This design was run with modified .lib files in place of the original ASAP7 PDK's. Gate delays, capacitances and power were changed (see the excerpt below), so these are not the results of the original ASAP7. The PDK's .lef, .gds and wire RC files are unchanged.

### src/rtl/cp0_defs.sv
`default_nettype none
// +----------------------------------------------------------------------+
// | cp0_defs : shared CP0 register numbers, ExcCodes and field positions  |
// | Rev 1.0                                                               |
// +----------------------------------------------------------------------+
package cp0_defs;

    localparam logic [4:0] CP0_BADVADDR = 5'd8;
    localparam logic [4:0] CP0_COUNT    = 5'd9;
    localparam logic [4:0] CP0_COMPARE  = 5'd11;
    localparam logic [4:0] CP0_STATUS   = 5'd12;
    localparam logic [4:0] CP0_CAUSE    = 5'd13;
    localparam logic [4:0] CP0_EPC      = 5'd14;

    localparam logic [4:0] EXC_INT  = 5'h00;
    localparam logic [4:0] EXC_ADEL = 5'h04;
    localparam logic [4:0] EXC_ADES = 5'h05;
    localparam logic [4:0] EXC_SYS  = 5'h08;
    localparam logic [4:0] EXC_BP   = 5'h09;
    localparam logic [4:0] EXC_RI   = 5'h0A;
    localparam logic [4:0] EXC_OV   = 5'h0C;

    localparam int ST_IE      = 0;
    localparam int ST_EXL     = 1;
    localparam int ST_IM_LO   = 8;
    localparam int ST_IM_HI   = 15;
    localparam int CA_IP_LO   = 8;
    localparam int CA_IP_HI   = 15;
    localparam int CA_EXC_LO  = 2;
    localparam int CA_EXC_HI  = 6;
    localparam int CA_TI      = 30;
    localparam int CA_BD      = 31;

    localparam logic [31:0] EXC_VECTOR_DEF = 32'hBFC0_0380;

    // Flag vector bit order, highest priority first after the interrupt.
    localparam int FLG_ADEL_IF = 6;
    localparam int FLG_RI      = 5;
    localparam int FLG_OV      = 4;
    localparam int FLG_SYS     = 3;
    localparam int FLG_BP      = 2;
    localparam int FLG_ADEL_D  = 1;
    localparam int FLG_ADES    = 0;

    typedef enum logic [1:0] {
        BAD_KEEP  = 2'd0,
        BAD_PC    = 2'd1,
        BAD_DADDR = 2'd2
    } badv_src_e;

    typedef struct packed {
        logic [4:0] code;
        badv_src_e  badv;
    } exc_sel_t;

    function automatic exc_sel_t sel_exc(input logic irq, input logic [6:0] flags);
        exc_sel_t s;
        s.code = EXC_INT;
        s.badv = BAD_KEEP;
        if (irq)                     s.code = EXC_INT;
        else if (flags[FLG_ADEL_IF]) begin s.code = EXC_ADEL; s.badv = BAD_PC;    end
        else if (flags[FLG_RI])      s.code = EXC_RI;
        else if (flags[FLG_OV])      s.code = EXC_OV;
        else if (flags[FLG_SYS])     s.code = EXC_SYS;
        else if (flags[FLG_BP])      s.code = EXC_BP;
        else if (flags[FLG_ADEL_D])  begin s.code = EXC_ADEL; s.badv = BAD_DADDR; end
        else if (flags[FLG_ADES])    begin s.code = EXC_ADES; s.badv = BAD_DADDR; end
        return s;
    endfunction

endpackage
`default_nettype wire

### src/rtl/cp0_timer.sv
`default_nettype none
// +----------------------------------------------------------------------+
// | cp0_timer : Count/Compare pair with clock divider and TI generation  |
// | Rev 1.0                                                               |
// +----------------------------------------------------------------------+
module cp0_timer #(
    parameter int COUNT_DIV = 2
) (
    input  logic        clk,
    input  logic        resetn,
    input  logic        i_we_count,
    input  logic        i_we_compare,
    input  logic [31:0] i_wdata,
    output logic [31:0] o_count,
    output logic [31:0] o_compare,
    output logic        o_ti
);

    localparam int DIV_W = (COUNT_DIV > 1) ? $clog2(COUNT_DIV) : 1;
    localparam logic [DIV_W-1:0] DIV_LAST = DIV_W'(COUNT_DIV - 1);

    logic [DIV_W-1:0] r_div;
    logic [31:0]      r_count;
    logic [31:0]      r_compare;
    logic             r_ti;
    logic             w_tick;
    logic [31:0]      w_count_nxt;

    assign w_tick = (r_div == DIV_LAST);

    // A software write to Count overrides the increment but leaves the divider phase alone.
    always_comb begin
        w_count_nxt = r_count;
        if (i_we_count)
            w_count_nxt = i_wdata;
        else if (w_tick)
            w_count_nxt = r_count + 32'd1;
    end

    always_ff @(posedge clk or negedge resetn) begin
        if (!resetn) begin
            r_div     <= '0;
            r_count   <= '0;
            r_compare <= '0;
            r_ti      <= 1'b0;
        end else begin
            r_div   <= w_tick ? '0 : r_div + DIV_W'(1);
            r_count <= w_count_nxt;
            if (i_we_compare)
                r_compare <= i_wdata;
            if (i_we_compare)
                r_ti <= 1'b0;
            else if ((w_count_nxt == r_compare) && (r_compare != 32'd0))
                r_ti <= 1'b1;
        end
    end

    assign o_count   = r_count;
    assign o_compare = r_compare;
    assign o_ti      = r_ti;

endmodule
`default_nettype wire

### src/rtl/cp0_exception_unit.sv
`default_nettype none
// +----------------------------------------------------------------------+
// | cp0_exception_unit : MEM-stage exception resolver and CP0 registers  |
// | Rev 1.0                                                               |
// +----------------------------------------------------------------------+
module cp0_exception_unit
    import cp0_defs::*;
#(
    parameter logic [31:0] EXC_VECTOR = EXC_VECTOR_DEF,
    parameter int          COUNT_DIV  = 2
) (
    input  logic        clk,
    input  logic        resetn,
    input  logic        mem_valid,
    input  logic [31:0] mem_pc,
    input  logic        mem_in_ds,
    input  logic        exc_adel_if,
    input  logic        exc_ri,
    input  logic        exc_ov,
    input  logic        exc_sys,
    input  logic        exc_bp,
    input  logic        exc_adel_d,
    input  logic        exc_ades,
    input  logic [31:0] mem_daddr,
    input  logic        mem_eret,
    input  logic [5:0]  hw_int,
    input  logic        cp0_we,
    input  logic [4:0]  cp0_waddr,
    input  logic [31:0] cp0_wdata,
    input  logic [4:0]  cp0_raddr,
    output logic [31:0] cp0_rdata,
    output logic        is_exp,
    output logic        flush,
    output logic [31:0] flush_pc,
    output logic [31:0] cause_out,
    output logic [31:0] status_out,
    output logic [31:0] epc_out
);

    logic [ST_IM_HI:ST_IM_LO] r_im;
    logic                     r_exl;
    logic                     r_ie;
    logic                     r_bd;
    logic [4:0]               r_code;
    logic [5:0]               r_hw_ip;
    logic [1:0]               r_sw_ip;
    logic [31:0]              r_epc;
    logic [31:0]              r_badvaddr;

    logic [6:0]  w_flags;
    logic [7:0]  w_ip;
    logic        w_ti;
    logic        w_int_pending;
    logic        w_exp;
    logic        w_eret;
    logic        w_wr;
    exc_sel_t    w_sel;
    logic [31:0] w_status;
    logic [31:0] w_cause;
    logic [31:0] w_count;
    logic [31:0] w_compare;

    assign w_flags = {exc_adel_if, exc_ri, exc_ov, exc_sys, exc_bp, exc_adel_d, exc_ades};
    assign w_ip    = {r_hw_ip[5] | w_ti, r_hw_ip[4:0], r_sw_ip};

    assign w_int_pending = r_ie & ~r_exl & (|(w_ip & r_im));
    assign w_sel         = sel_exc(w_int_pending, w_flags);

    // Gating with resetn makes the flush request drop the moment reset asserts.
    assign w_exp  = resetn & mem_valid & (w_int_pending | (|w_flags));
    assign w_eret = resetn & mem_valid & mem_eret & ~w_exp;
    assign w_wr   = cp0_we & ~w_exp;

    assign w_status = {9'd0, 1'b1, 6'd0, r_im, 6'd0, r_exl, r_ie};
    assign w_cause  = {r_bd, w_ti, 14'd0, w_ip, 1'b0, r_code, 2'b00};

    always_ff @(posedge clk or negedge resetn) begin
        if (!resetn) begin
            r_im    <= '0;
            r_exl   <= 1'b0;
            r_ie    <= 1'b0;
            r_bd    <= 1'b0;
            r_code  <= '0;
            r_hw_ip <= '0;
            r_sw_ip <= '0;
            r_epc   <= '0;
        end else begin
            r_hw_ip <= hw_int;
            if (w_exp) begin
                r_exl  <= 1'b1;
                r_code <= w_sel.code;
                // A nested exception keeps the original return point.
                if (!r_exl) begin
                    r_bd  <= mem_in_ds;
                    r_epc <= mem_in_ds ? mem_pc - 32'd4 : mem_pc;
                end
            end else begin
                if (w_eret)
                    r_exl <= 1'b0;
                if (w_wr) begin
                    case (cp0_waddr)
                        CP0_STATUS: begin
                            r_im  <= cp0_wdata[ST_IM_HI:ST_IM_LO];
                            r_exl <= cp0_wdata[ST_EXL];
                            r_ie  <= cp0_wdata[ST_IE];
                        end
                        CP0_CAUSE: r_sw_ip <= cp0_wdata[CA_IP_LO+1:CA_IP_LO];
                        CP0_EPC:   r_epc   <= cp0_wdata;
                        default:   ;
                    endcase
                end
            end
        end
    end

    always_ff @(posedge clk or negedge resetn) begin
        if (!resetn) begin
            r_badvaddr <= '0;
        end else if (w_exp) begin
            case (w_sel.badv)
                BAD_PC:    r_badvaddr <= mem_pc;
                BAD_DADDR: r_badvaddr <= mem_daddr;
                default:   ;
            endcase
        end
    end

    cp0_timer #(
        .COUNT_DIV (COUNT_DIV)
    ) u_timer (
        .clk          (clk),
        .resetn       (resetn),
        .i_we_count   (w_wr & (cp0_waddr == CP0_COUNT)),
        .i_we_compare (w_wr & (cp0_waddr == CP0_COMPARE)),
        .i_wdata      (cp0_wdata),
        .o_count      (w_count),
        .o_compare    (w_compare),
        .o_ti         (w_ti)
    );

    always_comb begin
        cp0_rdata = 32'd0;
        case (cp0_raddr)
            CP0_BADVADDR: cp0_rdata = r_badvaddr;
            CP0_COUNT:    cp0_rdata = w_count;
            CP0_COMPARE:  cp0_rdata = w_compare;
            CP0_STATUS:   cp0_rdata = w_status;
            CP0_CAUSE:    cp0_rdata = w_cause;
            CP0_EPC:      cp0_rdata = r_epc;
            default:      cp0_rdata = 32'd0;
        endcase
    end

    assign is_exp     = w_exp;
    assign flush      = w_exp | w_eret;
    assign flush_pc   = w_exp ? EXC_VECTOR : r_epc;
    assign cause_out  = w_cause;
    assign status_out = w_status;
    assign epc_out    = r_epc;

endmodule
`default_nettype wire

### config.mk
export PLATFORM = asap7
export DESIGN_NAME = cp0_exception_unit
export DESIGN_NICKNAME = d
export VERILOG_FILES = /design/src/rtl/cp0_defs.sv /design/src/rtl/cp0_timer.sv /design/src/rtl/cp0_exception_unit.sv
export SDC_FILE = /design/constraint.sdc
export NUM_CORES = 1
export LEC_CHECK = 0
export BC_NLDM_LIB_FILES = /design/modified/asap7sc7p5t_AO_RVT_FF_nldm_211120.lib /design/modified/asap7sc7p5t_INVBUF_RVT_FF_nldm_220122.lib /design/modified/asap7sc7p5t_OA_RVT_FF_nldm_211120.lib /design/modified/asap7sc7p5t_SIMPLE_RVT_FF_nldm_211120.lib /design/modified/asap7sc7p5t_SEQ_RVT_FF_nldm_220123.lib
export BUFFER_PORTS_ARGS = -buffer_cell BUFx2_ASAP7_75t_R
export CAP_MARGIN = 0
export CORE_UTILIZATION = 41
export CORNER = BC
export DETAILED_ROUTE_END_ITERATION = 10
export PLACE_DENSITY = 0.67
export SYNTH_ARGS = -nofsm -noshare
export SYNTH_HDL_FRONTEND = slang
export SYNTH_SLANG_ARGS = --single-unit
### constraint.sdc
# times in ps, capacitances in fF
create_clock -name clk -period 555 [get_ports clk]
set_clock_uncertainty 20 [all_clocks]
set_input_delay 111 -clock clk [delete_from_list [all_inputs] [get_ports clk]]
set_output_delay 111 -clock clk [all_outputs]
set_load 2 [all_outputs]
### asap7_excerpts/config.mk
# Excerpt of asap7/config.mk
# The design's config.mk overrides what is set with ?=.
export DONT_USE_CELLS          = *x1p*_ASAP7* *xp*_ASAP7*
export DONT_USE_CELLS          += SDF* ICG*
export IO_PLACER_H             ?= M4
export IO_PLACER_V             ?= M5
export MIN_ROUTING_LAYER       ?= M2
export MIN_CLK_ROUTING_LAYER   ?= M4
export MAX_ROUTING_LAYER       ?= M7
### asap7_excerpts/tech.lef
# Excerpt of asap7/lef/asap7_tech_1x_201209.lef
LAYER M2
  TYPE ROUTING ;
  DIRECTION HORIZONTAL ;
  WIDTH 0.018 ;
  PITCH 0.045 0.036 ;
END M2
LAYER M3
  TYPE ROUTING ;
  DIRECTION VERTICAL ;
  PITCH 0.036 ;
  WIDTH 0.018 ;
END M3
LAYER M4
  TYPE ROUTING ;
  DIRECTION HORIZONTAL ;
  PITCH 0.048 ;
  WIDTH 0.024 ;
END M4
LAYER M5
  TYPE ROUTING ;
  DIRECTION VERTICAL ;
  PITCH 0.048 ;
  WIDTH 0.024 ;
END M5
LAYER M6
  TYPE ROUTING ;
  DIRECTION HORIZONTAL ;
  PITCH 0.064 ;
  WIDTH 0.032 ;
END M6
LAYER M7
  TYPE ROUTING ;
  DIRECTION VERTICAL ;
  PITCH 0.064 ;
  WIDTH 0.032 ;
  TYPE ROUTING ;
  DIRECTION VERTICAL ;
END M7
# Excerpt of asap7/lef/asap7sc7p5t_28_R_1x_220121a.lef
SITE asap7sc7p5t
  CLASS CORE ;
  SIZE 0.054 BY 0.270 ;
END asap7sc7p5t
### asap7_excerpts/setRC.tcl
# Excerpt of asap7/setRC.tcl
# Resistance in kohm and capacitance in fF, per um of wire. Final timing uses extracted values instead.
set_layer_rc -layer M2 -resistance 4.62311E-02 -capacitance 1.84542E-01
set_layer_rc -layer M3 -resistance 3.63251E-02 -capacitance 1.53955E-01
set_layer_rc -layer M4 -resistance 2.03083E-02 -capacitance 1.89434E-01
set_layer_rc -layer M5 -resistance 1.93005E-02 -capacitance 1.71593E-01
set_layer_rc -layer M6 -resistance 1.18619E-02 -capacitance 1.76146E-01
set_layer_rc -layer M7 -resistance 1.25311E-02 -capacitance 1.47030E-01
set_wire_rc -signal -resistance 3.23151E-02 -capacitance 1.73323E-01
set_wire_rc -clock -resistance 5.13971E-02 -capacitance 1.44549E-01
### asap7_excerpts/modified/cells.lib
/* modified .lib (not the original values) */
/* An excerpt, not the whole library; the values are the modified ones that the flow read. Cells:
   for some kinds of gate, the type with the most instances after synthesis of the first run. It
   also covers part of the worst setup path after synthesis of the first run. Some of that path's
   arcs have their delay table, with only the index points near the path's slews and loads. Further
   tables are examples, with their first few index points only. All files have the units and
   conditions of the first. Everything else is left out. */
/* /design/modified/asap7sc7p5t_AO_RVT_FF_nldm_211120.lib (modified) */
library (asap7sc7p5t_AO_RVT_FF_nldm_211120) {
  delay_model : table_lookup;
  capacitive_load_unit (1,ff);
  leakage_power_unit : "1pW";
  time_unit : "1ps";
  voltage_unit : "1V";
  nom_voltage : 0.77;
  lu_table_template (delay_template_7x7_x1) {
    variable_1 : input_net_transition;
    variable_2 : total_output_net_capacitance;
  }
  power_lut_template (power_template_7x7_x1) {
    variable_1 : input_transition_time;
    variable_2 : total_output_net_capacitance;
  }
  cell (AO21x1_ASAP7_75t_R) {
    area : 0.08748;
    leakage_power () {
      value : 82.0151;
    }
    pin (Y) {
      direction : output;
      function : "(A1 * A2) + (B)";
      timing () {
        related_pin : "A1";
        timing_sense : positive_unate;
        timing_type : combinational;
        cell_rise (delay_template_7x7_x1) {
          index_1 ("5, 10, 20");
          index_2 ("0.72, 1.44");
          values ( \
            "9.96746, 11.8062", \
            "10.6772, 12.519", \
            "11.8522, 13.7277" \
          );
        }
      }
      internal_power () {
        related_pin : "B";
        when : "(!A1 * !A2)";
        rise_power (power_template_7x7_x1) {
          index_1 ("5, 10, 20");
          index_2 ("0.72, 1.44");
          values ( \
            "0.155704, 0.163029", \
            "0.148228, 0.154255", \
            "0.14385, 0.149314" \
          );
        }
      }
    }
    pin (A1) {
      direction : input;
      capacitance : 0.700609;
    }
    pin (A2) {
      direction : input;
      capacitance : 0.716615;
    }
    pin (B) {
      direction : input;
      capacitance : 0.716943;
    }
  }
}
/* /design/modified/asap7sc7p5t_INVBUF_RVT_FF_nldm_220122.lib (modified) */
library (asap7sc7p5t_INVBUF_RVT_FF_nldm_211120) {
  lu_table_template (delay_template_7x7_x1) {
    variable_1 : input_net_transition;
    variable_2 : total_output_net_capacitance;
  }
  cell (BUFx2_ASAP7_75t_R) {
    area : 0.0729;
    leakage_power () {
      value : 127.859;
    }
    pin (Y) {
      direction : output;
      function : "A";
      timing () {
        related_pin : "A";
        timing_sense : positive_unate;
        timing_type : combinational;
        cell_fall (delay_template_7x7_x1) {
          index_1 ("10, 20, 40, 80");
          index_2 ("2.88, 5.76, 11.52");
          values ( \
            "14.6583, 17.8766, 23.7755", \
            "17.3225, 20.5431, 26.4061", \
            "21.4738, 24.8042, 30.7442", \
            "27.2577, 30.6798, 36.7843" \
          );
        }
      }
    }
    pin (A) {
      direction : input;
      capacitance : 0.594353;
    }
  }
  cell (INVx1_ASAP7_75t_R) {
    area : 0.04374;
    leakage_power () {
      value : 29.6807;
    }
    pin (Y) {
      direction : output;
      function : "!A";
      timing () {
        related_pin : "A";
        timing_sense : negative_unate;
        timing_type : combinational;
        cell_fall (delay_template_7x7_x1) {
          index_1 ("10, 20, 40");
          index_2 ("2.88, 5.76");
          values ( \
            "12.9615, 20.491", \
            "16.3691, 24.2241", \
            "21.3115, 31.0649" \
          );
        }
      }
    }
    pin (A) {
      direction : input;
      capacitance : 0.540136;
    }
  }
}
/* /design/modified/asap7sc7p5t_OA_RVT_FF_nldm_211120.lib (modified) */
library (asap7sc7p5t_OA_RVT_FF_nldm_211120) {
  lu_table_template (delay_template_7x7_x1) {
    variable_1 : input_net_transition;
    variable_2 : total_output_net_capacitance;
  }
  power_lut_template (power_template_7x7_x1) {
    variable_1 : input_transition_time;
    variable_2 : total_output_net_capacitance;
  }
  cell (OA211x2_ASAP7_75t_R) {
    area : 0.11664;
    leakage_power () {
      value : 135.14;
    }
    pin (Y) {
      direction : output;
      function : "(A1 * B * C) + (A2 * B * C)";
      timing () {
        related_pin : "A1";
        timing_sense : positive_unate;
        timing_type : combinational;
        cell_rise (delay_template_7x7_x1) {
          index_1 ("5, 10");
          index_2 ("1.44, 2.88");
          values ( \
            "13.9385, 16.0153", \
            "14.9607, 16.9686" \
          );
        }
      }
      internal_power () {
        related_pin : "C";
        when : "(!A1 * A2 * B)";
        rise_power (power_template_7x7_x1) {
          index_1 ("5, 10");
          index_2 ("1.44, 2.88");
          values ( \
            "0.382156, 0.392147", \
            "0.378612, 0.388264" \
          );
        }
      }
    }
    pin (A1) {
      direction : input;
      capacitance : 0.562813;
    }
    pin (A2) {
      direction : input;
      capacitance : 0.593236;
    }
    pin (B) {
      direction : input;
      capacitance : 0.454498;
    }
    pin (C) {
      direction : input;
      capacitance : 0.465151;
    }
  }
}
/* /design/modified/asap7sc7p5t_SIMPLE_RVT_FF_nldm_211120.lib (modified) */
library (asap7sc7p5t_SIMPLE_RVT_FF_nldm_250407) {
  lu_table_template (delay_template_7x7) {
    variable_1 : input_net_transition;
    variable_2 : total_output_net_capacitance;
  }
  cell (AND2x2_ASAP7_75t_R) {
    area : 0.08748;
    cell_leakage_power : 151.707;
    leakage_power () {
      value : 151.707;
    }
    pin (Y) {
      direction : output;
      function : "(A * B)";
    }
    pin (A) {
      direction : input;
      capacitance : 0.548561;
    }
    pin (B) {
      direction : input;
      capacitance : 0.559701;
    }
  }
  cell (AND3x1_ASAP7_75t_R) {
    area : 0.08748;
    pin (Y) {
      direction : output;
      function : "(A * B * C)";
      timing () {
        related_pin : "A";
        timing_sense : positive_unate;
        timing_type : combinational;
        cell_rise (delay_template_7x7) {
          index_1 ("10, 20, 40");
          index_2 ("2.88, 5.76");
          values ( \
            "18.7473, 24.9123", \
            "20.7197, 26.8812", \
            "23.4564, 29.7426" \
          );
        }
      }
    }
    pin (A) {
      direction : input;
      capacitance : 0.633722;
    }
    pin (B) {
      direction : input;
      capacitance : 0.594074;
    }
    pin (C) {
      direction : input;
      capacitance : 0.626054;
    }
  }
  cell (NAND2x1_ASAP7_75t_R) {
    area : 0.08748;
    cell_leakage_power : 90.5483;
    leakage_power () {
      value : 90.5483;
    }
    pin (Y) {
      direction : output;
      function : "(!A) + (!B)";
      timing () {
        related_pin : "A";
        timing_sense : negative_unate;
        timing_type : combinational;
        cell_rise (delay_template_7x7) {
          index_1 ("5, 10, 20");
          index_2 ("0.72, 1.44, 2.88");
          values ( \
            "9.38348, 11.8062, 16.5157", \
            "11.3667, 13.8039, 18.5454", \
            "14.8761, 17.776, 22.7044" \
          );
        }
      }
    }
    pin (A) {
      direction : input;
      capacitance : 0.949502;
    }
    pin (B) {
      direction : input;
      capacitance : 0.950884;
    }
  }
  cell (NOR2x1_ASAP7_75t_R) {
    area : 0.08748;
    cell_leakage_power : 68.8093;
    leakage_power () {
      value : 68.8093;
    }
    pin (Y) {
      direction : output;
      function : "(!A * !B)";
      timing () {
        related_pin : "A";
        timing_sense : negative_unate;
        timing_type : combinational;
        cell_rise (delay_template_7x7) {
          index_1 ("10, 20");
          index_2 ("1.44, 2.88");
          values ( \
            "9.26403, 12.7202", \
            "11.0743, 14.9147" \
          );
        }
      }
    }
    pin (A) {
      direction : input;
      capacitance : 1.1657;
    }
    pin (B) {
      direction : input;
      capacitance : 1.18148;
    }
  }
  cell (OR3x1_ASAP7_75t_R) {
    area : 0.08748;
    cell_leakage_power : 97.561;
    leakage_power () {
      value : 97.561;
    }
    pin (Y) {
      direction : output;
      function : "(A) + (B) + (C)";
    }
    pin (A) {
      direction : input;
      capacitance : 0.516419;
    }
    pin (B) {
      direction : input;
      capacitance : 0.484418;
    }
    pin (C) {
      direction : input;
      capacitance : 0.510552;
    }
  }
  cell (OR4x1_ASAP7_75t_R) {
    area : 0.10206;
    pin (Y) {
      direction : output;
      function : "(A) + (B) + (C) + (D)";
      timing () {
        related_pin : "D";
        timing_sense : positive_unate;
        timing_type : combinational;
        cell_fall (delay_template_7x7) {
          index_1 ("5, 10");
          index_2 ("1.44, 2.88, 5.76");
          values ( \
            "23.5347, 27.4415, 34.0181", \
            "24.1928, 28.0955, 34.6715" \
          );
        }
      }
    }
    pin (A) {
      direction : input;
      capacitance : 0.518975;
    }
    pin (B) {
      direction : input;
      capacitance : 0.48478;
    }
    pin (C) {
      direction : input;
      capacitance : 0.483744;
    }
    pin (D) {
      direction : input;
      capacitance : 0.49805;
    }
  }
  cell (TIEHIx1_ASAP7_75t_R) {
    area : 0.04374;
    cell_leakage_power : 0.959979;
    leakage_power () {
      value : 0.959979;
    }
    pin (H) {
      direction : output;
      function : "1";
    }
  }
  cell (XOR2x2_ASAP7_75t_R) {
    area : 0.16038;
    cell_leakage_power : 138.794;
    leakage_power () {
      value : 138.794;
    }
    pin (Y) {
      direction : output;
      function : "(A * !B) + (!A * B)";
      timing () {
        related_pin : "A";
        timing_sense : non_unate;
        timing_type : combinational;
        cell_rise (delay_template_7x7) {
          index_1 ("5, 10, 20");
          index_2 ("1.44, 2.88");
          values ( \
            "24.175, 26.8806", \
            "25.7107, 28.4206", \
            "28.3813, 31.0935" \
          );
        }
      }
    }
    pin (A) {
      direction : input;
      capacitance : 0.926118;
    }
    pin (B) {
      direction : input;
      capacitance : 1.00602;
    }
  }
}
/* /design/modified/asap7sc7p5t_SEQ_RVT_FF_nldm_220123.lib (modified) */
library (asap7sc7p5t_SEQ_RVT_FF_nldm_220123) {
  lu_table_template (delay_template_7x7) {
    variable_1 : input_net_transition;
    variable_2 : total_output_net_capacitance;
  }
  power_lut_template (passive_power_template_7x1) {
    variable_1 : input_transition_time;
  }
  cell (DFFASRHQNx1_ASAP7_75t_R) {
    area : 0.37908;
    leakage_power () {
      value : 247.872;
    }
    pin (QN) {
      direction : output;
      function : "IQN";
      timing () {
        related_pin : "CLK";
        timing_sense : non_unate;
        timing_type : rising_edge;
        cell_rise (delay_template_7x7) {
          index_1 ("5, 10");
          index_2 ("0.72, 1.44, 2.88");
          values ( \
            "31.0329, 33.9997, 38.8965", \
            "32.3056, 35.2808, 40.1801" \
          );
        }
      }
    }
    pin (CLK) {
      direction : input;
      capacitance : 0.513215;
      internal_power () {
        when : "(!D * !RESETN * !SETN * !QN)";
        rise_power (passive_power_template_7x1) {
          index_1 ("5, 10, 20");
          values ( \
            "0.377985, 0.372516, 0.367218" \
          );
        }
      }
    }
    pin (D) {
      direction : input;
      capacitance : 0.635898;
    }
    pin (RESETN) {
      direction : input;
      capacitance : 0.818967;
    }
    pin (SETN) {
      direction : input;
      capacitance : 1.18775;
    }
    ff (IQN,IQNN) {
      clear : "!SETN";
      clocked_on : "CLK";
      next_state : "!D";
      preset : "!RESETN";
    }
  }
}
(results with the modified .lib)
# Word-level counts from Yosys, hierarchy flattened

Index checks and enable logic that the tools add are counted.

Register bits after elaboration: 154
Bits of input ports: 125
Logic and storage cells: 89

Add/sub/neg operators: 3
Equal/unequal tests: 15
Multiplexer cells: 30
Bitwise operators: 15
Reduce and logical (&&, ||, !) cells: 13

Operators by type and width:

| cell                                                 | number |
|---|---|
| two-way mux 32 bit                                   | 8 |
| one-hot mux 32 bit (6 select lines)                  | 1 |
| one-hot mux 32 bit (2 select lines)                  | 1 |
| equality test 5 x 4 -> 1 bit (second input constant) | 11 |
| adder 32 x 1 -> 32 bit (second input constant)       | 1 |
| equality test 32 bit                                 | 1 |
| nonzero test 32 bit                                  | 1 |
| subtractor 32 x 3 -> 32 bit (second input constant)  | 1 |
| two-way mux 5 bit                                    | 6 |
| two-way mux 7 bit                                    | 2 |
| two-way mux 2 bit                                    | 5 |
| AND 1 bit                                            | 9 |
| AND reduction 3 bit                                  | 3 |
| AND 8 bit                                            | 1 |
| nonzero test 2 bit                                   | 4 |
| OR reduction 8 bit                                   | 1 |
| two-way mux 1 bit                                    | 7 |
| OR reduction 7 bit                                   | 1 |
| AND reduction 2 bit                                  | 2 |
| OR 1 bit                                             | 3 |
| equality test 2 x 1 -> 1 bit (second input constant) | 1 |
| equality test 2 bit (second input constant)          | 1 |
| inequality test 2 bit (second input constant)        | 1 |
| inverter 1 bit                                       | 2 |
| other kinds (2)                                      | 2 |

# Depth between registers and ports, before layout

Gate-level depths: netlist of the first run.

Depth in word-level cells: 14
Depth in mapped cells: 11

# Modules after synthesis

From an unflattened synthesis of the first run, not the netlist that was laid out.

Cells, all modules: 1,179
Area, all modules: 159.636 µm²

By module, submodules not included:

| module             | times used | cells an instance | area an instance (µm²) | sequential area each (µm²) |
|---|---|---|---|---|
| cp0_exception_unit | 1          | 662               | 91.373                 | 32.980 |
| cp0_timer          | 1          | 517               | 68.264                 | 25.019 |

# Worst setup path after synthesis of the first run

No wires, ideal clock.

Kind: input-to-output
From: in exc_bp
To: out flush
Data arrival time: 276.0 ps
Data required time: 424.0 ps
Setup slack: 148.0 ps
Stages: 8
Buffers on the path: 2
Cell sequence: OR4x1 > NOR2x1 > AND3x1 > OR2x2 > INVx1 > BUFx2 > BUFx2 > OR2x2

Word-level cells in the longest chain between the ends: 6

RTL lines:

| what                     | RTL line                  | source |
|---|---|---|
| start, declared          | cp0_exception_unit.sv:21  | `input logic exc_bp,` |
| OR reduction 7 bit (*)   | cp0_exception_unit.sv:70  | `assign w_exp = resetn & mem_valid & (w_int_pending \| (\|w_flags));` |
| OR 1 bit (*)             | cp0_exception_unit.sv:70  |  |
| AND 1 bit (*)            | cp0_exception_unit.sv:70  |  |
| named net is_exp         | cp0_exception_unit.sv:32  | `output logic is_exp,` |
| inverter 1 bit (no line) | --                        |  |
| AND 1 bit                | cp0_exception_unit.sv:71  | `assign w_eret = resetn & mem_valid & mem_eret & ~w_exp;` |
| OR 1 bit (*)             | cp0_exception_unit.sv:155 | `assign flush = w_exp \| w_eret;` |
| end, declared            | cp0_exception_unit.sv:33  | `output logic flush,` |

Mark *: on every way through the listed nets, which the timed path passes. The rest lies on a longest branch.

# Worst setup path in the final report of the first run

From: in exc_ov
To: out flush

Word-level cells in the longest chain between the ends: 6

RTL lines:

| what                     | RTL line                  | source |
|---|---|---|
| start, declared          | cp0_exception_unit.sv:19  | `input logic exc_ov,` |
| OR reduction 7 bit (*)   | cp0_exception_unit.sv:70  |  |
| OR 1 bit (*)             | cp0_exception_unit.sv:70  |  |
| AND 1 bit (*)            | cp0_exception_unit.sv:70  |  |
| inverter 1 bit (no line) | --                        |  |
| AND 1 bit                | cp0_exception_unit.sv:71  |  |
| OR 1 bit (*)             | cp0_exception_unit.sv:155 |  |

Mark *: on every way between the ends. The rest lies on a longest branch, timed or not.

# The excerpt's cells in the synthesized netlist of the first run

Instances and area:

| cell type                     | number | area (µm²) |
|---|---|---|
| DFFASRHQNx1                   | 153    | 57.999 |
| INVx1                         | 124    | 5.424 |
| BUFx2                         | 119    | 8.675 |
| AO21x1                        | 108    | 9.448 |
| NAND2x1                       | 102    | 8.923 |
| OA211x2                       | 85     | 9.914 |
| OR3x1                         | 56     | 4.899 |
| NOR2x1                        | 44     | 3.849 |
| XOR2x2                        | 38     | 6.094 |
| AND2x2                        | 36     | 3.149 |
| AND3x1                        | 22     | 1.925 |
| OR4x1                         | 19     | 1.939 |
| TIEHIx1                       | 1      | 0.044 |
| types not in the excerpt (29) | 244    | 32.280 |
| total                         | 1,151  | 154.563 |

# Worst setup path after synthesis of the first run, arc by arc

No wires, ideal clock.

Kind: input-to-output
Input arrival: 111.0 ps

Arc by arc:

| cell type | timing arc | edge in and out | slew at the input (ps) | fanout | output load (fF) | cell delay (ps) |
|---|---|---|---|---|---|---|
| OR4x1     | D to Y     | fall to fall    | 0.0                    | 4      | 2.96             | 27.0 |
| NOR2x1    | A to Y     | fall to rise    | 17.5                   | 3      | 2.03             | 12.2 |
| AND3x1    | A to Y     | rise to rise    | 15.1                   | 8      | 5.21             | 24.8 |
| OR2x2     | B to Y     | rise to rise    | 26.7                   | 5      | 3.09             | 18.1 |
| INVx1     | A to Y     | rise to fall    | 10.8                   | 8      | 5.41             | 19.9 |
| BUFx2     | A to Y     | fall to fall    | 32.0                   | 10     | 7.24             | 24.6 |
| BUFx2     | A to Y     | fall to fall    | 18.2                   | 10     | 7.18             | 21.5 |
| OR2x2     | A to Y     | fall to fall    | 17.7                   | 1      | 2.00             | 17.0 |

Data arrival time: 276.0 ps
Data required time: 424.0 ps
Setup slack: 148.0 ps

(results with the modified .lib)
==> flow_summary.yaml, run 1 <==
status:
  outcome: "complete, no violations"
cells_and_area:
  fillerInstances: 2015
  drive_above_1_share_pct: 37.71
  area_delta_synth_final_pct: 18.04
  postLayoutCoreUtil_pct: 49.09
  fin_nets: 1630
  final_common_cell: "BUFx2"
  diodes: 0
  final_cell_mix: "245 x BUFx2, 154 x TIEHIx1, 153 x DFFASRHQNx1"
power_and_ir_drop:
  power_frac_seq_pct: 40.7
  p_per_area_nw_per_um2: 9282
  p_clk_share_pct: 23.8
  irDropWorstVdd_mv: 2.791
  leakage_nw: 124.0
  internal-power_w: 0.001129
  p_comb_share_pct: 35.5
  sw_frac_of_total_pct: 33.33
  p_sw_w: 0.0005643
cts:
  cts_tree: "done"
  clk_pin_slew_ps: 12
  cts_buffers: 17
  cts_sinks: 153
  cts_setup_buffers: 0
  clk_latency_ps: 55
  clock_path_buffers: 2
  post_cts_resized: 0
  cts.hold.buffers_added: 0
  ctsHtreeMaxLevel: 4
  cts-root-buf: "BUFx4"
timing:
  setup_ws_ps: 109.0
  tns_ps: 0
  fin_crit_ps: 446.0
  rsz0062_at_grt: "no"
  relSlewSlack_pct: 32.20
  drv_slew: 0
  fin_crit_sh_pct: 80.37
  final_hold_viol_count: 0
  tightest_slew_ps: 217.0
  finalSetupViolations: 0
  fmax_mhz: 2242
grt:
  grt_max_degree: 95
  grt_pass1_wl_um: 6924
  grt_overflow_total: 0
  grt_pass1_vias: 11907
  grt_util_all_layers_pct: 12.33
logic_synthesis:
  async_flop_share_pct: 100.0
  synth_seq_cells: 153
  syn_area_um2: 154.6
  synthFlopType: "DFFASRHQNx1"
  yosysSeqAreaShare_pct: 37.52
  ys_types: 42
  synthCells: 1151
  avgSynthCellArea_um2: 0.1343
  yosysWarningCount: 1
critical_path:
  reg2reg_depth: 9
  endpoint: "flush"
  rr_startpoint: "r_sw_ip[1]"
  critPathLaunchType: "input port"
  cp.required_ps: 424
  endpoint_kind: "output pin"
  reg2reg_slack_ps: 190
  path_buf_inv: 3
  path_class: "input port to output pin"
  regToRegEndpoint: "epc_out[27]"
  crit_start: "exc_ov"
  path_max_fanout: 25
  crit_chain: "BUFx2 -> OR4x1 -> NOR2x1 -> AO21x1 -> OR2x2 -> INVx2 -> OR2x2 -> BUFx2"
  max_stage_delay_ps: 48
  crit_slowest_cell: "INVx2"
  cpLargestDelayFamily: "simple AND/OR/NAND/NOR gates"
  worst_ep_arrival_time_ps: 315
  path_depth: 8
floorplanning:
  fp.coreArea_um2: 371.6
  placementRows: 71
  fp.dieW_um: 21.42
  io_pins: 287
  dieArea_um2: 458.6
  die_y_um: 21.42
  start_util_pct: 41.59
detailed_routing:
  dr.first_iter.drc_count: 348
  routed_wl_um: 4794
  via_per_inst: 8.024
  antenna_left: 0
  m3_length_um: 2265
  drc: 0
  avgRoutedWirePerCell_um: 2.890
  vias: 13312
  wl_m2_um: 1632
  firstDrtPassIters: 5
  dr_wl_m4_um: 668
place:
  routabilityCongestion: 0.6243
  dp_hpwl_um: 3671
  io_buffers: 246
  dp_slack_ps: 108.7
worst_hold_path:
  hp-start: "r_badvaddr[16]"
  hold_class: "register to register"
flow_run:
  max_cap_viol_count: 0
sequential cells by signal, summed over array words and instances, names as in the netlist:
register and count:
u_timer.o_compare 32, r_ie 1, r_bd 1, r_im 8
r_exl 1, r_sw_ip 2, r_code 4, r_hw_ip 6
u_timer.o_ti 1, u_timer.o_count 32, epc_out 32, r_badvaddr 32
u_timer.r_div 1
metrics by stage:
step	hold WS, ps	total power (W)	instance area [µm²]	cells
3_5_place_dp	12.62	0.001294	177.9	1628
5_1_grt	13.67	0.001732	182.4	1659
3_3_place_gp	12.30	0.001291	177.9	1628
6_report	13.09	0.001693	182.4	1659
2_1_floorplan	11.47	0.001114	162.9	1342
4_1_cts	12.79	0.001690	182.4	1659
cells in the mapped netlist (all sizes together), types with 13 or more instances:
master | n | area share (%)
DFFASRHQN | 153 | 38
AOI21 | 42 | 3.2
INV | 124 | 3.5
AO21 | 109 | 6.2
OA211 | 85 | 6.4
BUF | 122 | 5.8
OR2 | 18 | 1.1
AND2 | 36 | 2.0
NAND2 | 102 | 5.8
NOR2 | 44 | 2.5
XOR2 | 38 | 3.9
OA21 | 19 | 1.3
OR4 | 19 | 1.3
OR3 | 59 | 3.4
AND3 | 22 | 1.2
OA22 | 44 | 4.2
XNOR2 | 13 | 1.4
OAI22 | 21 | 2.0
power groups by stage:
| stage | clock, W | combinational, W | sequential, W |
|---|---|---|---|
| finish | 0.000402 | 0.000601 | 0.000690 |
| global route | 0.000413 | 0.000625 | 0.000694 |
| CTS | 0.000401 | 0.000601 | 0.000687 |
| detailed placement | 0 | 0.000600 | 0.000694 |
| global placement | 0 | 0.000597 | 0.000694 |
| floorplan | 0 | 0.000447 | 0.000667 |
per-layer routing:
layer / vias to the layer above / GRT usage (%) / share of wire (%)
M6: 2 / 0 / 0
M4: 216 / 4.208 / 14
M5: 2 / 3.815 / 4.7
M2: 7332 / 28.20 / 34
M3: 1249 / 24.26 / 47
M1: 4511 / - / -
M7: - / 0 / 0.021
logic make-up (layout without fill, tap and decap cells):
logic type | count (synthesis) | count (layout) | share of synthesized area [%]
buffers and inverters | 246 | 421 | 9.310
other | 2 | 193 | 0.05660
xor gates and xnor gates | 51 | 51 | 5.311
and+or+nand+nor | 332 | 332 | 19.65
AOI/OAI and AO/OA | 367 | 367 | 28.15
DFF | 153 | 153 | 37.52
worst min-delay path by stage:
stage,to,depth (start not counted)
floorplan,r_badvaddr[0],1
global placement,r_badvaddr[0],1
detailed placement,r_badvaddr[0],1
CTS,r_badvaddr[0],1
global route,r_badvaddr[0],1
finish,r_badvaddr[16],1
worst register-to-register path, delay by kind of cell, from the launching register on:
family          cells  stage delay, ps
flops               1              44
compound gates      4             147
simple gates        4             100
buf+inv             1              50
area by class of cell:
type	count	area (µm²)	area share (%)
Multi-Input combinational cell	750	82.09	44.99
Sequential cell	153	58.00	31.79
Timing Repair Buffer	266	19.76	10.83
Tie cell	193	8.442	4.627
Inverter	124	5.438	2.981
Tap cell	142	4.141	2.270
Clock buffer	17	3.368	1.846
Clock inverter	14	1.210	0.6633
(Power assumes the default switching activity.)
==> run 2: changes to the inputs <==
- clock period: 555 -> 450 ps (I/O delays scaled with it)
(results with the modified .lib)
==> run 2 against run 1 <==
Wire length shrank 0.21%. Non-clock buffer count grew 4. Clock power grew 24%. First-iteration DRC count grew 2.0%.
==> flow_summary.yaml, run 2 (synthesized netlist as in run 1, its figures left out) <==
cells_and_area:
  final_cell_mix: "245 x BUFx2, 154 x TIEHIx1, 153 x DFFASRHQNx1"
  fillerInstances: 2024
  area_delta_synth_final_pct: 18.94
  final_area_um2: 183.8
  drive_above_1_share_pct: 37.91
  fin_nets: 1634
  final_common_cell: "BUFx2"
  diodes: 0
  final_cells: 1664
grt:
  grt_max_degree: 97
  grt_pass1_wl_um: 6928
  grt_util_all_layers_pct: 12.37
  grt_pass1_vias: 11813
  grt_overflow_total: 0
critical_path:
  reg2reg_slack_ps: 107
  endpoint_kind: "output pin"
  critPathLaunchType: "input port"
  worst_ep_arrival_time_ps: 271
  path_max_fanout: 67
  endpoint: "flush_pc[15]"
  crit_start: "exc_ov"
  reg2reg_depth: 8
  path_class: "input port to output pin"
  regToRegEndpoint: "r_badvaddr[24]"
  rr_startpoint: "r_sw_ip[1]"
  cp.required_ps: 340
timing:
  fmax_mhz: 2625
  drv_slew: 0
  fin_crit_ps: 380.9
  relSlewSlack_pct: 44.40
  whs_ps: 12.65
  final_hold_viol_count: 0
  tightest_slew_ps: 177.9
  finalSetupViolations: 0
  fin_crit_sh_pct: 84.64
  rsz0062_at_grt: "no"
  tns_ps: 0
floorplanning:
  die_y_um: 21.42
  placementRows: 71
  io_pins: 287
  fp.coreArea_um2: 371.6
  start_util_pct: 41.59
  fp.dieW_um: 21.42
  dieArea_um2: 458.6
detailed_routing:
  dr_wl_m4_um: 668
  dr.first_iter.drc_count: 355
  firstDrtPassIters: 4
  avgRoutedWirePerCell_um: 2.875
  via_per_inst: 7.940
  wl_m2_um: 1590
  m3_length_um: 2332
  antenna_left: 0
  drc: 0
  vias: 13212
  routed_wl_um: 4784
cts:
  cts.hold.buffers_added: 0
  clk_latency_ps: 56
  clk_pin_slew_ps: 13
  cts_setup_buffers: 0
  cts_sinks: 153
  cts_tree: "done"
  post_cts_resized: 0
  ctsHtreeMaxLevel: 4
  cts-root-buf: "BUFx4"
  cts_buffers: 17
  clock_path_buffers: 2
place:
  dp_hpwl_um: 3667
  place_inst: 1631
  post_dp_cell_area_um2: 178.5
  routabilityCongestion: 0.6321
  io_buffers: 246
power_and_ir_drop:
  irDropWorstVdd_mv: 3.223
  power_frac_seq_pct: 40.7
  p_comb_share_pct: 35.5
  leakage_nw: 126.6
  power_w: 0.002092
  p_clk_share_pct: 23.9
  sw_frac_of_total_pct: 33.39
  p_per_area_nw_per_um2: 11380
  p_sw_w: 0.0006985
  internal-power_w: 0.001393
worst_hold_path:
  hold_class: "input port to register"
status:
  outcome: "complete, no violations"
flow_run:
  max_cap_viol_count: 0
## run 2: changes by cell type in the layout (fill, tap and decap cells not counted), moves of 2 or more
cell	delta
BUFx3	-3
BUFx6f	+6
CKINVDCx6p67	+2
INVx2	+3
INVx3	-3
INVx4	+3
INVx6	-3
## run 2: through the flow
step / utilization (%) / worst slack [ps]
final: 49.47 / 69.10
after global routing: 49.47 / 64.02
after CTS: 49.38 / 79.64
after detailed placement: 48.02 / 57.23
after global placement: 48.02 / 59.56
after floorplan: - / 85.03
## run 2: how the worst min path moves through the flow
stage	startpoint	end	slack, ps	cells after the start
finish	hw_int[2]	r_hw_ip[2]	13	1
CTS	hw_int[1]	r_hw_ip[1]	12	1
floorplan	r_badvaddr[0]	r_badvaddr[0]	11	1
global route	hw_int[2]	r_hw_ip[2]	10	1
global placement	r_badvaddr[4]	r_badvaddr[4]	13	1
detailed placement	r_badvaddr[3]	r_badvaddr[3]	13	1
## run 2: critical path, cell delays in order
cell    delay, ps
BUFx2          11
OR4x1          28
NOR2x1         14
AND3x1         27
OR2x2          18
BUFx6f         26
AND2x2         20
BUFx2          13
## run 2: layout make-up
class                   instances  area [µm²]  area share (%)
well taps                     142       4.141           2.252
inverters                     124       5.438           2.958
clock buffers                  17       3.368           1.832
multi-input cells             750       82.09           44.65
tie cells                     193       8.442           4.592
repair buffers                270       20.69           11.25
flip-flops and latches        153       58.00           31.55
clock inverters                15       1.677          0.9120
## run 2: layer usage
metal / GRT usage, % / up-vias / share of wire [%]
M6: 0 / 0 / 0
M2: 27.84 / 7292 / 33
M3: 24.98 / 1198 / 49
M4: 4.242 / 199 / 14
M1: - / 4521 / -
M5: 3.435 / 2 / 4.0
M7: 0 / - / 0
## run 2: power by group through the flow
stage,logic (W),clock network [W],registers [W]
2_1_floorplan,0.000551,0,0.000822
5_1_grt,0.000770,0.000515,0.000857
4_1_cts,0.000742,0.000499,0.000848
3_3_place_gp,0.000735,0,0.000857
6_report,0.000742,0.000499,0.000850
3_5_place_dp,0.000740,0,0.000856
==> run 3: changes to the inputs <==
- ABC_AREA: default -> 1
- PLACE_DENSITY: 0.67 -> 0.66
- clock period: 450 -> 370 ps (I/O delays scaled with it)
(results with the modified .lib)
==> run 3 against run 2 <==
Combinational power increased by 64%. Worst hold slack got worse by 5.8 ps. Flip-flop and latch count unchanged. Largest power group is now combinational logic.
==> flow_summary.yaml, run 3 <==
cts:
  clk_pin_slew_ps: 11
  cts.hold.buffers_added: 6
  cts_sinks: 153
  post_cts_resized: 0
  clock_path_buffers: 2
  cts_tree: "done"
  cts_buffers: 17
  cts_setup_buffers: 0
  ctsHtreeMaxLevel: 4
  clk_latency_ps: 56
  cts-root-buf: "BUFx4"
critical_path:
  path_buf_inv: 2
  endpoint_kind: "output pin"
  cpLargestDelayFamily: "compound AO/OA/AOI/OAI gates"
  worst_ep_arrival_time_ps: 250
  crit_top_cell: "AOI21x1"
  path_class: "register to output pin"
  path_max_fanout: 29
  critPathLaunchType: "register"
  cp.required_ps: 276
  crit_slowest_cell: "DFFASRHQNx1"
  crit_chain: "AOI21x1 -> NOR3x1 -> AOI21x1 -> OAI21x1 -> BUFx3 -> NAND2x1 -> BUFx2"
  max_stage_delay_ps: 44
place:
  routabilityCongestion: 0.6023
  io_buffers: 246
  post_dp_cell_area_um2: 200.4
  dp_hpwl_um: 4378
  place_inst: 1961
cells_and_area:
  final_cells: 1999
  diodes: 0
  final_common_cell: "BUFx2"
  seqCellArea_um2: 58.00
  fin_nets: 1959
  area_delta_synth_final_pct: 16.00
  final_cell_mix: "251 x BUFx2, 243 x INVx1, 154 x TIEHIx1"
  drive_above_1_share_pct: 27.07
  postLayoutCoreUtil_pct: 48.28
  fillerInstances: 2379
  final_area_um2: 205.4
  multi_input_area_um2: 97.54
detailed_routing:
  m3_length_um: 2497
  wl_m2_um: 2003
  firstDrtPassIters: 4
  dr.first_iter.drc_count: 452
  drc: 0
  via_per_inst: 7.605
  dr_wl_m4_um: 782
  vias: 15202
  antenna_left: 0
  routed_wl_um: 5493
  avgRoutedWirePerCell_um: 2.748
logic_synthesis:
  synthFlopType: "DFFASRHQNx1"
  yosysMostFrequentCell: "INVx1"
  netlist.area_leader.share_pct: 32.75
  async_flop_share_pct: 100.0
  yosysTopAreaCell: "DFFASRHQNx1"
  yosysWarningCount: 1
  yosys-top-cells-area: "DFFASRHQNx1 33%, NOR2x1 7.1%, AO21x1 7.1%"
  synthCells: 1472
  synth_seq_cells: 153
  avgSynthCellArea_um2: 0.1203
  ys_types: 43
  yosys-top-cells-count: "241 x INVx1, 153 x DFFASRHQNx1, 144 x NOR2x1, 143 x AO21x1, 99 x BUFx2"
  syn_area_um2: 177.1
  yosysSeqAreaShare_pct: 32.75
timing:
  tightest_slew_ps: 236.1
  fin_crit_ps: 343.6
  relSlewSlack_pct: 26.23
  drv_slew: 0
  fin_crit_sh_pct: 92.88
  finalSetupViolations: 0
  tns_ps: 0
  rsz0062_at_grt: "no"
  final_hold_viol_count: 0
  whs_ps: 6.847
  fmax_mhz: 2910
power_and_ir_drop:
  leakage_nw: 140.2
  p_per_area_nw_per_um2: 13730
  irDropWorstVdd_mv: 4.104
floorplanning:
  fp.dieW_um: 22.78
  dieArea_um2: 519.0
  io_pins: 287
  die_y_um: 22.78
  start_util_pct: 41.62
  placementRows: 76
  fp.coreArea_um2: 425.5
grt:
  grt_max_degree: 98
  grt_pass1_wl_um: 7838
  grt.busiest_layer: "M2"
  grt_overflow_total: 0
  grtUsagem2_pct: 30.02
  use_m4_pct: 4.779
  grt_util_all_layers_pct: 12.51
  gr-usage-m3_pct: 23.56
  grt_pass1_vias: 13308
worst_hold_path:
  hold_class: "input port to register"
flow_run:
  max_cap_viol_count: 0
status:
  outcome: "complete, no violations"
run 3: cell types whose count changed after synthesis, moves of 36 or more:
cell | before | now
INVx1 | 124 | 241
NOR2x1 | 44 | 144
AND3x1 | 22 | 95
OAI21x1 | 10 | 72
OR3x1 | 56 | 1
OA211x2 | 85 | 34
AND2x2 | 36 | 80
OA22x2 | 44 | 2
AO22x1 | 3 | 39
run 3: area by class of cell:
cell class                 count  share of cell area [%]
multi-input combinational    939                   47.48
sequential                   153                   28.23
timing repair buffer         279                   10.33
inverter                     251                   5.444
tie                          193                   4.110
tap                          152                   2.158
clock buffer                  17                   1.640
clock inverter                15                  0.6033
run 3: per-stage QoR:
stage	power [W]	setup slack, ps
global placement	0.002214	47.04
finish	0.002821	26.36
global route	0.002899	18.08
floorplan	0.001927	67.55
detailed placement	0.002222	44.71
CTS	0.002818	28.53
run 3: final timing paths:
path                                    from                     to  slack [ps]  cells after the start
max in group asynchronous             resetn         r_badvaddr[12]         196                      3
worst max-delay path            u_timer.o_ti           flush_pc[28]          26                      7
worst min register to register   epc_out[18]            epc_out[18]          10                      1
min in group asynchronous             resetn  u_timer.o_compare[22]          31                      2
worst max register to register    r_hw_ip[5]           u_timer.o_ti          80                     15
worst min-delay path               hw_int[2]             r_hw_ip[2]           7                      2
run 3: report_power, final:
group	internal (W)	switching [W]	total (W)
clock	0.000333	0.000267	0.000600
combinational	0.000581	0.000639	0.00122
sequential	0.000853	0.000149	0.00100
total	0.00177	0.00105	0.00282
run 3: logic make-up (layout without fill, tap and decap cells):
group	count (synthesis)	count (layout)	synth area share, %
flops	153	153	32.75
compound gates	434	434	27.46
other cells	2	193	0.04940
buf+inv	378	562	12.22
simple gates	471	471	24.42
xor+xnor	34	34	3.104
run 3: layer usage:
metal | part of all wire [%] | up-vias
M1 | - | 5419
M2 | 36 | 8274
M3 | 45 | 1301
M4 | 14 | 208
M5 | 3.8 | 0
M6 | 0 | 0
M7 | 0 | -
run 3: worst reg2reg max path: stages, from the launching register on:
cell and delay (ps):
DFFASRHQNx1 42, AOI21x1 16, NOR3x1 18, AOI21x1 19, OAI21x1 21, AND3x1 21
BUFx6f 18, NOR2x1 31, OAI21x1 7, NAND2x1 14, OAI21x1 8, NOR2x1 6
AND2x2 11, AND2x2 11, AOI21x1 8, NOR2x2 7
